File: src/rtl/mips_instr_encoder_loader_pkg.sv
// Shared opcode/funct constants, request op codes and FSM state type for the program loader.
package mips_instr_encoder_loader_pkg;

   localparam logic [5:0] OPC_RTYPE = 6'h00;
   localparam logic [5:0] OPC_J     = 6'h02;
   localparam logic [5:0] OPC_JAL   = 6'h03;
   localparam logic [5:0] OPC_BEQ   = 6'h04;
   localparam logic [5:0] OPC_ORI   = 6'h0D;
   localparam logic [5:0] OPC_LUI   = 6'h0F;
   localparam logic [5:0] OPC_LW    = 6'h23;
   localparam logic [5:0] OPC_SW    = 6'h2B;

   localparam logic [5:0] FN_JR     = 6'h08;
   localparam logic [5:0] FN_JALR   = 6'h09;
   localparam logic [5:0] FN_ADDU   = 6'h21;
   localparam logic [5:0] FN_SUBU   = 6'h23;

   localparam logic [3:0] ENC_NOP   = 4'd0;
   localparam logic [3:0] ENC_ADDU  = 4'd1;
   localparam logic [3:0] ENC_SUBU  = 4'd2;
   localparam logic [3:0] ENC_JR    = 4'd3;
   localparam logic [3:0] ENC_JALR  = 4'd4;
   localparam logic [3:0] ENC_ORI   = 4'd5;
   localparam logic [3:0] ENC_LUI   = 4'd6;
   localparam logic [3:0] ENC_LW    = 4'd7;
   localparam logic [3:0] ENC_SW    = 4'd8;
   localparam logic [3:0] ENC_BEQ   = 4'd9;
   localparam logic [3:0] ENC_J     = 4'd10;
   localparam logic [3:0] ENC_JAL   = 4'd11;

   typedef enum logic [2:0] {
      ST_IDLE   = 3'd0,
      ST_LOAD   = 3'd1,
      ST_WRITE  = 3'd2,
      ST_VERIFY = 3'd3,
      ST_DONE   = 3'd4
   } state_t;

   function automatic logic [31:0] pack_r(input logic [4:0] rs, input logic [4:0] rt,
                                          input logic [4:0] rd, input logic [5:0] funct);
      return {OPC_RTYPE, rs, rt, rd, 5'd0, funct};
   endfunction

   function automatic logic [31:0] pack_i(input logic [5:0] opc, input logic [4:0] rs,
                                          input logic [4:0] rt, input logic [15:0] imm);
      return {opc, rs, rt, imm};
   endfunction

   function automatic logic [31:0] pack_j(input logic [5:0] opc, input logic [25:0] target);
      return {opc, target};
   endfunction

endpackage

File: src/rtl/mips_instr_encoder_loader_encode.sv
// Combinational encoder: symbolic request fields -> 32-bit MIPS word; unknown ops give 0 + bad_op.
module mips_instr_encode
   import mips_instr_encoder_loader_pkg::*;
(
   input  logic [3:0]  op,
   input  logic [4:0]  rs,
   input  logic [4:0]  rt,
   input  logic [4:0]  rd,
   input  logic [15:0] imm,
   input  logic [25:0] target,
   output logic [31:0] word,
   output logic        bad_op
);

   // Field packing per request op; unused register fields are forced to zero
   always_comb begin
      word   = 32'h0000_0000;
      bad_op = 1'b0;
      case (op)
         ENC_NOP:  word = 32'h0000_0000;
         ENC_ADDU: word = pack_r(rs, rt, rd, FN_ADDU);
         ENC_SUBU: word = pack_r(rs, rt, rd, FN_SUBU);
         ENC_JR:   word = pack_r(rs, 5'd0, 5'd0, FN_JR);
         ENC_JALR: word = pack_r(rs, 5'd0, rd, FN_JALR);
         ENC_ORI:  word = pack_i(OPC_ORI, rs, rt, imm);
         ENC_LUI:  word = pack_i(OPC_LUI, 5'd0, rt, imm);
         ENC_LW:   word = pack_i(OPC_LW, rs, rt, imm);
         ENC_SW:   word = pack_i(OPC_SW, rs, rt, imm);
         ENC_BEQ:  word = pack_i(OPC_BEQ, rs, rt, imm);
         ENC_J:    word = pack_j(OPC_J, target);
         ENC_JAL:  word = pack_j(OPC_JAL, target);
         default: begin
            word   = 32'h0000_0000;
            bad_op = 1'b1;
         end
      endcase
   end

endmodule

File: src/rtl/mips_instr_encoder_loader.sv
// Program loader: encodes symbolic MIPS requests and writes them word-by-word into IM.
// Build option ENCODER_READBACK_EN adds a two-cycle VERIFY read-back after every write.
module mips_instr_encoder_loader
   import mips_instr_encoder_loader_pkg::*;
#(
   parameter logic [31:0] BASE_ADDR = 32'h0000_3000,
   parameter int unsigned DEPTH     = 1024
) (
   input  logic        clk,
   input  logic        reset_n,
   input  logic        start,
   input  logic        req_valid,
   output logic        req_ready,
   input  logic [3:0]  req_op,
   input  logic [4:0]  req_rs,
   input  logic [4:0]  req_rt,
   input  logic [4:0]  req_rd,
   input  logic [15:0] req_imm,
   input  logic [25:0] req_target,
   input  logic        req_last,
   output logic        im_we,
   output logic [31:0] im_addr,
   output logic [31:0] im_wdata,
   input  logic [31:0] im_rdata,
   output logic        busy,
   output logic        done,
   output logic [10:0] count,
   output logic        overflow,
   output logic        bad_op,
   output logic        mismatch
);

   localparam logic [10:0] DEPTH_W = 11'(DEPTH);

   state_t      state_r,    state_s;
   logic [31:0] ptr_r,      ptr_s;
   logic [10:0] count_r,    count_s;
   logic [31:0] wdata_r,    wdata_s;
   logic        last_r,     last_s;
   logic        overflow_r, overflow_s;
   logic        bad_op_r,   bad_op_s;
   logic        ready_s;
   logic        we_s;
   logic        full_s;
   logic [31:0] enc_word_s;
   logic        enc_bad_s;
`ifdef ENCODER_READBACK_EN
   logic        vcnt_r,     vcnt_s;
   logic        mismatch_r, mismatch_s;
`else
   logic        unused_rdata_s;
`endif

   mips_instr_encode u_encode (
      .op     (req_op),
      .rs     (req_rs),
      .rt     (req_rt),
      .rd     (req_rd),
      .imm    (req_imm),
      .target (req_target),
      .word   (enc_word_s),
      .bad_op (enc_bad_s)
   );

   assign full_s = (count_r == DEPTH_W);

   // Next-state, datapath updates and strobes; start overrides everything and opens a new session
   always_comb begin
      state_s    = state_r;
      ptr_s      = ptr_r;
      count_s    = count_r;
      wdata_s    = wdata_r;
      last_s     = last_r;
      overflow_s = overflow_r;
      bad_op_s   = bad_op_r;
      ready_s    = 1'b0;
      we_s       = 1'b0;
`ifdef ENCODER_READBACK_EN
      vcnt_s     = vcnt_r;
      mismatch_s = mismatch_r;
`endif
      if (start) begin
         state_s    = ST_LOAD;
         ptr_s      = BASE_ADDR;
         count_s    = 11'd0;
         last_s     = 1'b0;
         overflow_s = 1'b0;
         bad_op_s   = 1'b0;
`ifdef ENCODER_READBACK_EN
         vcnt_s     = 1'b0;
         mismatch_s = 1'b0;
`endif
      end else begin
         case (state_r)
            ST_IDLE: state_s = ST_IDLE;
            ST_LOAD: begin
               ready_s = ~full_s;
               if (req_valid && full_s) begin
                  overflow_s = 1'b1;
                  state_s    = ST_DONE;
               end else if (req_valid) begin
                  wdata_s  = enc_word_s;
                  last_s   = req_last;
                  bad_op_s = bad_op_r | enc_bad_s;
                  state_s  = ST_WRITE;
               end else begin
                  state_s = ST_LOAD;
               end
            end
            ST_WRITE: begin
               we_s    = 1'b1;
               count_s = count_r + 11'd1;
`ifdef ENCODER_READBACK_EN
               vcnt_s  = 1'b0;
               state_s = ST_VERIFY;
`else
               ptr_s   = ptr_r + 32'd4;
               state_s = last_r ? ST_DONE : ST_LOAD;
`endif
            end
`ifdef ENCODER_READBACK_EN
            // im_addr stays on the written word; read data is valid in the second cycle
            ST_VERIFY: begin
               if (!vcnt_r) begin
                  vcnt_s = 1'b1;
               end else begin
                  mismatch_s = mismatch_r | (im_rdata != wdata_r);
                  ptr_s      = ptr_r + 32'd4;
                  state_s    = last_r ? ST_DONE : ST_LOAD;
               end
            end
`endif
            ST_DONE: state_s = ST_DONE;
            default: state_s = ST_IDLE;
         endcase
      end
   end

   // State and datapath registers
   always_ff @(posedge clk or negedge reset_n) begin
      if (!reset_n) begin
         state_r    <= ST_IDLE;
         ptr_r      <= BASE_ADDR;
         count_r    <= 11'd0;
         wdata_r    <= 32'h0000_0000;
         last_r     <= 1'b0;
         overflow_r <= 1'b0;
         bad_op_r   <= 1'b0;
`ifdef ENCODER_READBACK_EN
         vcnt_r     <= 1'b0;
         mismatch_r <= 1'b0;
`endif
      end else begin
         state_r    <= state_s;
         ptr_r      <= ptr_s;
         count_r    <= count_s;
         wdata_r    <= wdata_s;
         last_r     <= last_s;
         overflow_r <= overflow_s;
         bad_op_r   <= bad_op_s;
`ifdef ENCODER_READBACK_EN
         vcnt_r     <= vcnt_s;
         mismatch_r <= mismatch_s;
`endif
      end
   end

   assign req_ready = ready_s;
   assign im_we     = we_s;
   assign im_addr   = (state_r == ST_IDLE) ? 32'h0000_0000 : ptr_r;
   assign im_wdata  = wdata_r;
   assign busy      = (state_r == ST_LOAD) || (state_r == ST_WRITE) || (state_r == ST_VERIFY);
   assign done      = (state_r == ST_DONE);
   assign count     = count_r;
   assign overflow  = overflow_r;
   assign bad_op    = bad_op_r;
`ifdef ENCODER_READBACK_EN
   assign mismatch  = mismatch_r;
`else
   assign mismatch       = 1'b0;
   assign unused_rdata_s = ^im_rdata;
`endif

endmodule
File: config.mk
export PLATFORM = asap7
export DESIGN_NAME = mips_instr_encoder_loader
export DESIGN_NICKNAME = d
export VERILOG_FILES = /design/src/rtl/mips_instr_encoder_loader_pkg.sv /design/src/rtl/mips_instr_encoder_loader_encode.sv /design/src/rtl/mips_instr_encoder_loader.sv
export SDC_FILE = /design/constraint.sdc
export NUM_CORES = 1
export LEC_CHECK = 0
export ABC_AREA = 1
export BUFFER_PORTS_ARGS = -buffer_cell BUFx4_ASAP7_75t_R
export CORE_ASPECT_RATIO = 2
export CORE_MARGIN = 1.2
export CORE_UTILIZATION = 25
export CORNER = BC
export CTS_BUF_LIST = BUFx8_ASAP7_75t_R
export CTS_CLUSTER_SIZE = 10
export DETAILED_ROUTE_END_ITERATION = 6
export SKIP_LAST_GASP = 1
export SYNTH_ARGS = -nofsm -noshare
export SYNTH_HDL_FRONTEND = slang
export SYNTH_HIERARCHICAL = 1
export SYNTH_MINIMUM_KEEP_SIZE = 0
export SYNTH_SLANG_ARGS = --single-unit
File: constraint.sdc
# times in ps, capacitances in fF
create_clock -name clk -period 185 [get_ports clk]
set_input_delay 27.75 -clock clk [delete_from_list [all_inputs] [get_ports clk]]
set_output_delay 27.75 -clock clk [all_outputs]
set_load 0.5 [all_outputs]
[Word-level counts from Yosys, hierarchy flattened]
Cells that the tools add are included.
Storage, ports and cells
  register bits after elaboration: 81
  bits in latches: 0
  memory bits (writable): 0
  ROM bits: 0
  bits of input ports: 98
  output and inout bits: 82
  word-level logic and storage cells: 70
  memories: 0
Cells by class
  $add $sub $neg: 2
  multiply operators: 0
  divide/modulo/power cells: 0
  order comparisons: 0
  eq/ne operators: 17
  shift-type cells: 0
  muxes and demuxes: 27
  bitwise gates (word level): 4
  reduce and logical (&&, ||, !) cells: 13
Operators by type and width (number)
  32-bit one-hot mux with 11 select lines: 1
  32-bit two-way mux: 3
  32-bit by 3-bit adder with 32-bit output (second input constant): 1
  11-bit two-way mux: 2
  4-bit by 3-bit equality test with 1-bit output (second input constant): 4
  4-bit equality test (second input constant): 4
  1-bit two-way mux: 16
  12-bit OR reduction: 1
  11-bit by 1-bit adder with 11-bit output (second input constant): 1
  11-bit equality test (second input constant): 1
  3-bit two-way mux: 3
  3-bit one-hot mux with 3 select lines: 1
  4-bit by 2-bit equality test with 1-bit output (second input constant): 2
  2-bit nonzero test: 4
  3-bit by 2-bit equality test with 1-bit output (second input constant): 2
  4-bit by 1-bit equality test with 1-bit output (second input constant): 1
  4-bit logical NOT: 1
  4-bit AND reduction: 1
  3-bit by 1-bit equality test with 1-bit output (second input constant): 1
  3-bit equality test (second input constant): 1
  3-bit logical NOT: 1
  1-bit NOT: 3
  3-bit AND reduction: 1
  1-bit logical OR: 2
  other kinds (5): 5

[Logic depth before layout (Yosys ltp)]
Gate-level depths: netlist (run 1).
  word-level depth: 8
  gate-level depth with buffers: 10
  mapped depth without buffers: 8

[Cells and area by module]
The synthesis (run 1) kept the hierarchy.
Modules (own cells, without submodules)
  mips_instr_encoder_loader: times used 1, cells an instance 582, area an instance 75.262 µm², sequential area each 29.947 µm²
  mips_instr_encode: times used 1, cells an instance 124, area an instance 11.751 µm², sequential area each 0.000 µm²

[Worst setup path after synthesis (run 1)]
No wires, ideal clock.
  path kind: reg-to-reg
  start point: register state_r[2]
  end point: register ptr_r[19]
  setup time: 15.1 ps
  arrival: 170.2 ps
  required time: 169.9 ps
  path slack: -0.3 ps
  stages on the path, launching flop included: 8
  path buffers: 0
  clock period less this slack: 185.3 ps
  cell sequence: DFFASRHQNx1 > NAND3x2 > INVx1 > NAND2x2 > NOR2x2 > NAND2x1 > OAI21x1 > AOI21x1
On the way
  longest elaborated chain between the ends: 2
RTL lines
  from (decl): line mips_instr_encoder_loader.sv:35  | state_t state_r, state_s;
  from (signal assigned): line mips_instr_encoder_loader.sv:154  | state_r <= state_s;
  3-bit by 2-bit equality test with 1-bit output: line mips_instr_encoder_loader.sv:94  | case (state_r)
  2-bit nonzero test (no line)
  to (signal assigned): line mips_instr_encoder_loader.sv:155  | ptr_r <= ptr_s;
  to (decl): line mips_instr_encoder_loader.sv:36  | logic [31:0] ptr_r, ptr_s;
Every way passes these cells.
A chain may end at the register's enable or synchronous reset.

[Worst setup path after layout (run 1)]
  start point: register state_r[0]
  end point: output port im_addr[26]
On the way
  longest elaborated chain between the ends: 2
RTL lines
  3-bit logical NOT: line mips_instr_encoder_loader.sv:170  | assign im_addr = (state_r == ST_IDLE) ? 32'h0000_0000 : ptr_r;
  32-bit two-way mux: line mips_instr_encoder_loader.sv:170
  to (decl): line mips_instr_encoder_loader.sv:22  | output logic [31:0] im_addr,
Every way passes these cells.

==> results of run 1 <==
layout by cell type (no fill, tap or decap), drive strengths merged:
cell and n:
AND2 18, AND3 28, AND4 1, AND5 1
AO21 18, AO22 2, AO221 1, AO31 1
AO32 3, AOI21 24, AOI211 1, AOI22 1
BUF 263, CKINVDC 1, DFFASRHQN 79, INV 149
NAND2 93, NAND3 10, NOR2 115, NOR3 6
OA21 5, OA211 3, OAI21 104, OAI22 2
OR4 3, TIEHI 79, TIELO 4, XNOR2 1
XOR2 2
metrics by stage:
step	hold WS [ps]	area, µm²	util, %
detailed placement	38.8	115	33.5
finish	3.25	123	35.8
global route	1.83	123	35.8
global placement	39.5	115	33.5
CTS	4.09	120	34.8
floorplan	1.96	90.5	-
state kept, by name (all words and copies together), names as in the netlist:
signal / count
last_r: 1
bad_op: 1
ptr_r: 30
count: 11
im_wdata: 32
overflow: 1
state_r: 3
cells by family (layout without fill, tap and decap cells):
logic type,Yosys count,after routing,synth area share (%)
DFF,79,79,34.4
AOI/OAI and AO/OA,165,165,21.8
xor gates and xnor gates,3,3,0.553
and+or+nand+nor,275,275,31.4
other,3,83,0.151
buffers and inverters,181,413,11.7
power groups by stage:
stage	Clock, mW	Sequential (mW)	Combinational, mW
finish	0.508	0.495	0.530
global placement	0	0.507	0.499
global route	0.540	0.498	0.562
CTS	0.520	0.496	0.517
floorplan	0	0.506	0.291
detailed placement	0	0.507	0.501
cells in the mapped netlist, drive strengths merged (3+ instances only):
cell type | n | area (µm²)
AO32 | 3 | 0.350
DFFASRHQN | 79 | 29.9
BUF | 38 | 3.70
OA211 | 3 | 0.350
NAND2 | 93 | 8.84
INV | 143 | 6.49
AO21 | 18 | 1.57
AND2 | 18 | 1.63
OAI21 | 104 | 12.1
OR4 | 3 | 0.306
NAND3 | 10 | 2.00
AND3 | 28 | 2.46
NOR3 | 6 | 0.962
OA21 | 5 | 0.510
AOI21 | 24 | 2.80
NOR2 | 115 | 10.9
metal layers:
metal,GRT usage (%),vias to the layer above
M1,-,2701
M2,11.3,3625
M3,14.7,279
M4,2.27,51
M5,2.29,2
M6,0,2
M7,0,-
what timing repair did:
item                                    CTS  global route
hold buffers                              2             0
pin swaps                                 9            20
setup buffers                            16            11
gates cloned                              2             2
gates resized for setup                  18            60
endpoints found under the setup margin   39            97
hold endpoints to repair                  9             0
final timing paths:
| path | cells past startpoint | startpoint | to |
|---|---|---|---|
| max in group asynchronous | 3 | reset_n | ptr_r[26]$_DFFE_PN0P_ |
| worst max-delay path | 5 | state_r[0]$_DFF_PN0_ | im_addr[26] |
| worst min register to register | 1 | bad_op$_DFFE_PN0P_ | bad_op$_DFFE_PN0P_ |
| min in group clk | 3 | req_valid | state_r[0]$_DFF_PN0_ |
| worst max register to register | 10 | state_r[0]$_DFF_PN0_ | ptr_r[19]$_DFFE_PN0P_ |
| worst min-delay path | 2 | reset_n | im_wdata[21]$_DFFE_PN0P_ |
cell type report:
| type | count | area [µm²] | share of cell area, % |
|---|---|---|---|
| inverters | 143 | 6.63 | 5.39 |
| multi-input cells | 443 | 48.4 | 39.3 |
| flip-flops and latches | 79 | 29.9 | 24.3 |
| repair buffers | 254 | 26.6 | 21.6 |
| tie cells | 83 | 3.63 | 2.95 |
| well taps | 194 | 5.66 | 4.59 |
| clock buffers | 9 | 1.57 | 1.28 |
| clock inverters | 7 | 0.773 | 0.627 |
==> run_results.csv, run 1 <==
group,metric,value,unit
sta,skew,2.77,ps
synthesis,yosysWarnings,33,
outcome,violations,"setup timing",
sta,finalHoldViolations,0,
routing,via_per_inst,5.50,
routing,wl_per_cell,1.86,µm
outcome,status,"finished, violations left",
sta,max_clock_freq,4770,MHz
layout,final-instance-count-excl-fill,1212,
grt,grt_pass1_vias,6708,
clock_network,cts_sinks,79,
pwr,power_frac_seq,32.3,%
synthesis,ys_seq_area_share,34.4,%
synthesis,ys_async_sr_fraction,100,%
sta,relSlewSlack,61.2,%
setup_path,critPathCaptureType,"output pin",
synthesis,syn-cell-area,87.0,µm²
sta,drv_slew,0,
routing,drcViolationCount,0,
routing,drtPass1Iterations,3,
setup_path,cp.required,157,ps
routing,route.m4.wl,178,µm
grt,grt_usage,6.32,%
sta,worst_slew_pin_slew,124,ps
pwr,ir_worst_vdd,4.02,mV
clock_network,insertion_delay,43,ps
pwr,switching_share,36.6,%
clock_network,htreeDepth,3,
sta,finalSetupTns,-734,ps
sta,finalCritPeriodShare,113,%
setup_path,crit_path_cell_trace,"BUFx3, AND3x4, BUFx12f, NOR2x1, BUFx4",
sta,setup_slack,-24.8,ps
sta,setup_viol,40,
pwr,cellLeakagePower,71.6,nW
setup_path,cp.arrival,182,ps
clock_network,cts_root_buf,"BUFx8",
routing,final_antenna_net_count,0,
placement,placedCellCount,1165,
routing,drt_iter0_markers,58,
setup_path,crit_path_max_fanout,7,
die,die_area,449,µm²
grt,grt_first_pass_wirelength,3530,µm
die,num_io_pins,180,
clock_network,cts_buffer_depth,2,
setup_path,cpPeakStageDelay,47,ps
grt,overflow,0,
die,core_area,344,µm²
pwr,p_sw,0.560,mW
die,fp.dieH,28.8,µm
die,start_util,25.3,%
die,rows,97,
setup_path,crit_buf_inv,3,
synthesis,synth.ff_latch_count,79,
placement,place_hpwl,1850,µm
setup_path,worstSetupPathType,"reg2out",
routing,dr_wl_m3,1270,µm
layout,area_growth,41.6,%
hold_path,hold_class,"in2async",
synthesis,netlist_instances,706,
synthesis,synth_ff_type,"DFFASRHQNx1",
grt,grt_start_max_net_pins,43,
pwr,power_frac_clock,33.1,%
layout,n_antenna_cell,0,
pwr,pwr_density_cell,12400,nW/µm²
setup_path,start_kind,"flip-flop",
sta,rsz0062_at_grt,"true",
routing,totalWireLength,2250,µm
layout,fill_cells,1711,
pwr,power.total,1.53,mW
clock_network,numCtsBuffers,9,
pwr,comb_power_share,34.6,%
die,die_x,15.6,µm
setup_path,critPathSlowestCell,"DFFASRHQNx1",
synthesis,syn_avg_cell_area,0.123,µm²
clock_network,clkTransAtPathRegs,15,ps
placement,dp_slack,0.561,ps
routing,drt-m2-wl,735,µm
placement,portBuffers,144,
setup_path,regToRegSetupSlack,-4,ps
setup_path,crit_family,"buffers and inverters",
pwr,intPower,0.972,mW
job,drv_cap,0,
synthesis,synth.distinct_cells,40,
layout,nets,1111,
placement,routabilityCongestion,0.530,
sta,period_minus_slack,210,ps
layout,drive_gt1_share,35.8,%
clock_network,cts_tree,"done",
routing,vias,6660,
Power figures use the tool's default switching activity.
==> inputs of run 2 (changes only) <==
==> constraint.sdc (replaced) <==
# times in ps, capacitances in fF
create_clock -name clk -period 245 [get_ports clk]
set_input_delay 36.75 -clock clk [delete_from_list [all_inputs] [get_ports clk]]
set_output_delay 36.75 -clock clk [all_outputs]
set_load 0.5 [all_outputs]
==> run 2 against run 1 <==
Via count down 6.1%. Largest cell class unchanged. Design area down 9.8%. Largest power group is now registers. The run now ends clean. Cell count down 7.6%.
==> run_results.csv, run 2 (synthesized netlist as in run 1, its figures left out) <==
group,metric,value,unit
placement,place_hpwl,1720,µm
pwr,ir_worst_vdd,2.90,mV
placement,portBuffers,144,
sta,holdWs,2.90,ps
routing,drtPass1Iterations,3,
clock_network,cts_buffer_depth,2,
grt,overflow,0,
die,num_io_pins,180,
layout,layout_common_cells,"BUFx4, INVx1, OAI21x1, NOR2x1, NAND2x1",
routing,wl_per_cell,1.87,µm
clock_network,cts_root_buf,"BUFx8",
clock_network,insertion_delay,43,ps
grt,grt_usage,5.87,%
sta,finalSetupTns,0,ps
layout,regArea,29.9,µm²
setup_path,cp.required,208,ps
routing,totalWireLength,2100,µm
layout,nets,1019,
sta,setup_viol,0,
placement,routabilityCongestion,0.529,
sta,worst_slew_pin_slew,124,ps
sta,finalHoldViolations,0,
die,core_area,344,µm²
sta,skew,3.25,ps
setup_path,worstSetupPathType,"reg2out",
job,drv_cap,0,
sta,period_minus_slack,243,ps
clock_network,clkTransAtPathRegs,14,ps
routing,vias,6252,
sta,finalCritPeriodShare,99.2,%
layout,area_growth,27.7,%
routing,final_antenna_net_count,0,
setup_path,start_kind,"flip-flop",
layout,drive_gt1_share,26.8,%
sta,drv_slew,0,
sta,max_clock_freq,4120,MHz
setup_path,cp.arrival,206,ps
die,die_area,449,µm²
pwr,cellLeakagePower,54.9,nW
routing,via_per_inst,5.58,
grt,grt_first_pass_wirelength,3260,µm
sta,rsz0062_at_grt,"false",
clock_network,numCtsBuffers,9,
die,start_util,25.3,%
die,rows,97,
clock_network,htreeDepth,3,
sta,setup_slack,2.06,ps
clock_network,cts_tree,"done",
grt,grt_start_max_net_pins,44,
hold_path,hold_class,"in2async",
pwr,pwr_density_cell,9940,nW/µm²
clock_network,cts_sinks,79,
placement,dp_slack,36.4,ps
layout,fill_cells,1620,
layout,n_antenna_cell,0,
grt,grt_pass1_vias,6119,
layout,largest_reg_flops,32,
layout,multi_input_area,46.8,µm²
setup_path,crit_path_max_fanout,30,
outcome,status,"completed",
layout,final_common_cell,"BUFx4",
die,die_x,15.6,µm
setup_path,critPathCaptureType,"output pin",
routing,drcViolationCount,0,
routing,drt_iter0_markers,124,
die,fp.dieH,28.8,µm
sta,relSlewSlack,61.4,%
layout,finish.utilization,32.3,%
==> run 2: final timing paths <==
check                                      from                  endpoint  slack (ps)  depth (start not counted)
max                        state_r[0]$_DFF_PN0_                im_addr[2]           2                          5
min                                     reset_n      count[9]$_DFFE_PN0P_           3                          1
max reg2reg                state_r[2]$_DFF_PN0_  im_wdata[21]$_DFFE_PN0P_          35                          7
min reg2reg                  bad_op$_DFFE_PN0P_        bad_op$_DFFE_PN0P_          41                          1
max in group asynchronous               reset_n      state_r[1]$_DFF_PN0_         176                          2
min in group clk                       req_last        last_r$_DFFE_PN0P_          11                          3
==> run 2: layout make-up <==
| type | count | area share, % |
|---|---|---|
| multi-input combinational | 443 | 42.1 |
| sequential | 79 | 26.9 |
| timing repair buffer | 162 | 14.9 |
| inverter | 143 | 5.84 |
| tap | 194 | 5.09 |
| tie | 83 | 3.27 |
| clock buffer | 9 | 1.42 |
| clock inverter | 7 | 0.420 |
==> run 2: report_power, final <==
group          switching [mW]  leakage (nW)  internal [mW]
sequential             0.0121          8.22          0.362
clock                   0.194          1.66          0.178
combinational           0.198          45.0          0.160
==> run 2: worst max-delay path: stages, from the launching register on <==
cell and delay, ps:
DFFASRHQNx1 44, BUFx3 16, AND3x1 19, BUFx6f 19
NOR2x2 17, BUFx4 22
==> run 2: metal layers <==
metal  vias to the layer above  track usage, %  routed length, µm
M6                           0               0                  0
M5                           0            2.12                 66
M2                        3431            10.4                708
M3                         249            13.3               1140
M1                        2519               -                  -
M4                          53            2.64                184
M7                           -               0                  0
==> run 2: through the flow <==
step / instance area [µm²] / power (mW) / std cells
CTS: 111 / 1.12 / 1117
global route: 111 / 1.16 / 1120
finish: 111 / 1.10 / 1120
global placement: 109 / 0.743 / 1101
detailed placement: 109 / 0.745 / 1101
floorplan: 90.5 / 0.602 / 786
==> run 2: repair_timing <==
action	in CTS	in global routing
endpoints found under the setup margin	0	19
resized for setup	0	1
setup buffers	0	3
hold buffers	0	0
==> inputs of run 3 (changes only) <==
--- a/config.mk
+++ b/config.mk
@@ -14,6 +14,7 @@
 export CTS_BUF_LIST = BUFx8_ASAP7_75t_R
 export CTS_CLUSTER_SIZE = 10
 export DETAILED_ROUTE_END_ITERATION = 6
+export HOLD_SLACK_MARGIN = 8.0
 export SKIP_LAST_GASP = 1
 export SYNTH_ARGS = -nofsm -noshare
 export SYNTH_HDL_FRONTEND = slang
==> run 3 against run 2 <==
Worst hold slack improved by 12 ps. Clock power about the same. Worst setup slack about the same. Power about the same. Flip-flop and latch count unchanged. Largest cell class unchanged.
==> run_results.csv, run 3 (synthesized netlist as in run 1, its figures left out) <==
group,metric,value,unit
clock_network,cts_tree,"done",
sta,rsz0062_at_grt,"false",
job,drv_cap,0,
die,die_area,449,µm²
die,num_io_pins,180,
sta,setup_viol,0,
grt,grt_first_pass_wirelength,3270,µm
sta,setup_slack,2.02,ps
placement,place_hpwl,1720,µm
clock_network,cts_buffer_depth,2,
sta,holdWs,15.2,ps
hold_path,hold_class,"in2async",
setup_path,crit_path_cell_trace,"BUFx3, AND3x1, BUFx6f, NOR2x2, BUFx4",
routing,vias,6260,
pwr,p_sw,0.404,mW
placement,routabilityCongestion,0.529,
placement,portBuffers,144,
setup_path,critPathCaptureType,"output pin",
layout,n_antenna_cell,0,
sta,max_clock_freq,4120,MHz
clock_network,numCtsBuffers,9,
layout,drive_gt1_share,26.9,%
routing,drt_iter0_markers,121,
layout,nets,1021,
sta,worst_slew_pin_slew,122,ps
grt,grt_pass1_vias,6132,
layout,area_growth,27.9,%
placement,dp_slack,36.4,ps
routing,totalWireLength,2100,µm
grt,grt_usage,5.87,%
setup_path,cpPeakStageDelay,44,ps
layout,final_common_cell,"BUFx4",
pwr,ir_worst_vdd,2.90,mV
sta,period_minus_slack,243,ps
grt,m4_usage,2.57,%
pwr,power_frac_clock,33.7,%
pwr,cellLeakagePower,55.0,nW
sta,finalSetupTns,0,ps
sta,relSlewSlack,61.8,%
die,fp.dieH,28.8,µm
setup_path,cp.arrival,206,ps
grt,grt_busiest_layer,"M3",
pwr,pwr_density_cell,9930,nW/µm²
setup_path,start_kind,"flip-flop",
grt,overflow,0,
routing,drcViolationCount,0,
routing,final_antenna_net_count,0,
layout,fill_cells,1623,
sta,skew,3.17,ps
clock_network,cts_root_buf,"BUFx8",
clock_network,cts_sinks,79,
setup_path,cp.required,208,ps
pwr,intPower,0.701,mW
sta,drv_slew,0,
die,core_area,344,µm²
grt,use_m3,13.3,%
grt,gr-usage-m2,10.5,%
setup_path,critPathSlowestCell,"DFFASRHQNx1",
routing,drtPass1Iterations,3,
sta,finalCritPeriodShare,99.2,%
clock_network,clkTransAtPathRegs,14,ps
clock_network,htreeDepth,3,
die,die_x,15.6,µm
pwr,comb_power_share,32.5,%
pwr,power_frac_seq,33.8,%
routing,wl_per_cell,1.87,µm
die,rows,97,
layout,layout_common_cells,"BUFx4, INVx1, OAI21x1, NOR2x1, NAND2x1",
setup_path,crit_path_max_fanout,30,
clock_network,insertion_delay,43,ps
grt,grt_start_max_net_pins,44,
layout,largest_reg_flops,32,
die,start_util,25.3,%
routing,via_per_inst,5.58,
outcome,status,"completed",
pwr,switching_share,36.6,%
setup_path,worstSetupPathType,"reg2out",
sta,finalHoldViolations,0,
-- run 3: changes by cell type in the layout (fill, tap and decap cells not counted), sizes merged --
| cell | previous run | this run |
|---|---|---|
| BUF | 171 | 173 |
-- run 3: per-stage QoR --
step	power (mW)	util [%]	instance area [µm²]	std cells
floorplan	0.602	-	90.5	786
global placement	0.743	31.6	109	1101
detailed placement	0.745	31.6	109	1101
CTS	1.12	32.3	111	1119
global route	1.16	32.4	111	1122
finish	1.11	32.4	111	1122
-- run 3: routing by layer --
| layer | up-vias | wire length (µm) |
|---|---|---|
| M1 | 2523 | - |
| M2 | 3439 | 712 |
| M3 | 245 | 1140 |
| M4 | 53 | 177 |
| M5 | 0 | 66 |
| M6 | 0 | 0 |
| M7 | - | 0 |
-- run 3: final cells by class --
type / count / area [µm²] / share of cell area [%]
Multi-Input combinational cell: 443 / 46.8 / 42.1
Sequential cell: 79 / 29.9 / 26.9
Timing Repair Buffer: 164 / 16.7 / 15.0
Inverter: 143 / 6.49 / 5.83
Tap cell: 194 / 5.66 / 5.08
Tie cell: 83 / 3.63 / 3.26
Clock buffer: 9 / 1.57 / 1.42
Clock inverter: 7 / 0.467 / 0.419
-- run 3: critical path, delay by kind of cell (launching register included) --
| family | cells | cell delay [ps] |
|---|---|---|
| simple gates | 2 | 36 |
| buf+inv | 3 | 56 |
| flops | 1 | 44 |
-- run 3: final timing paths --
kind                                 startpoint                        to  slack [ps]  depth (start not counted)
setup / recovery           state_r[0]$_DFF_PN0_                im_addr[2]           2                          5
hold / removal                          reset_n      count[9]$_DFFE_PN0P_          15                          2
setup reg to reg           state_r[2]$_DFF_PN0_  im_wdata[21]$_DFFE_PN0P_          36                          7
hold reg to reg              bad_op$_DFFE_PN0P_        bad_op$_DFFE_PN0P_          41                          1
max in group asynchronous               reset_n      state_r[1]$_DFF_PN0_         166                          3
min in group clk                      req_valid      state_r[0]$_DFF_PN0_          17                          3
-- run 3: what timing repair did --
| item | in CTS | in global routing |
|---|---|---|
| endpoints found under the setup margin | 0 | 19 |
| setup buffers | 0 | 3 |
| resized for setup | 0 | 1 |
| endpoints found under the hold margin | 5 | 0 |
| hold buffers | 2 | 0 |
-- run 3: power groups by stage --
stage                     clock [mW]  sequential (mW)  combinational, mW
after floorplan                    0            0.382              0.220
after global placement             0            0.383              0.360
after detailed placement           0            0.383              0.362
after CTS                      0.382            0.375              0.364
after global routing           0.398            0.375              0.384
final                          0.372            0.374              0.359
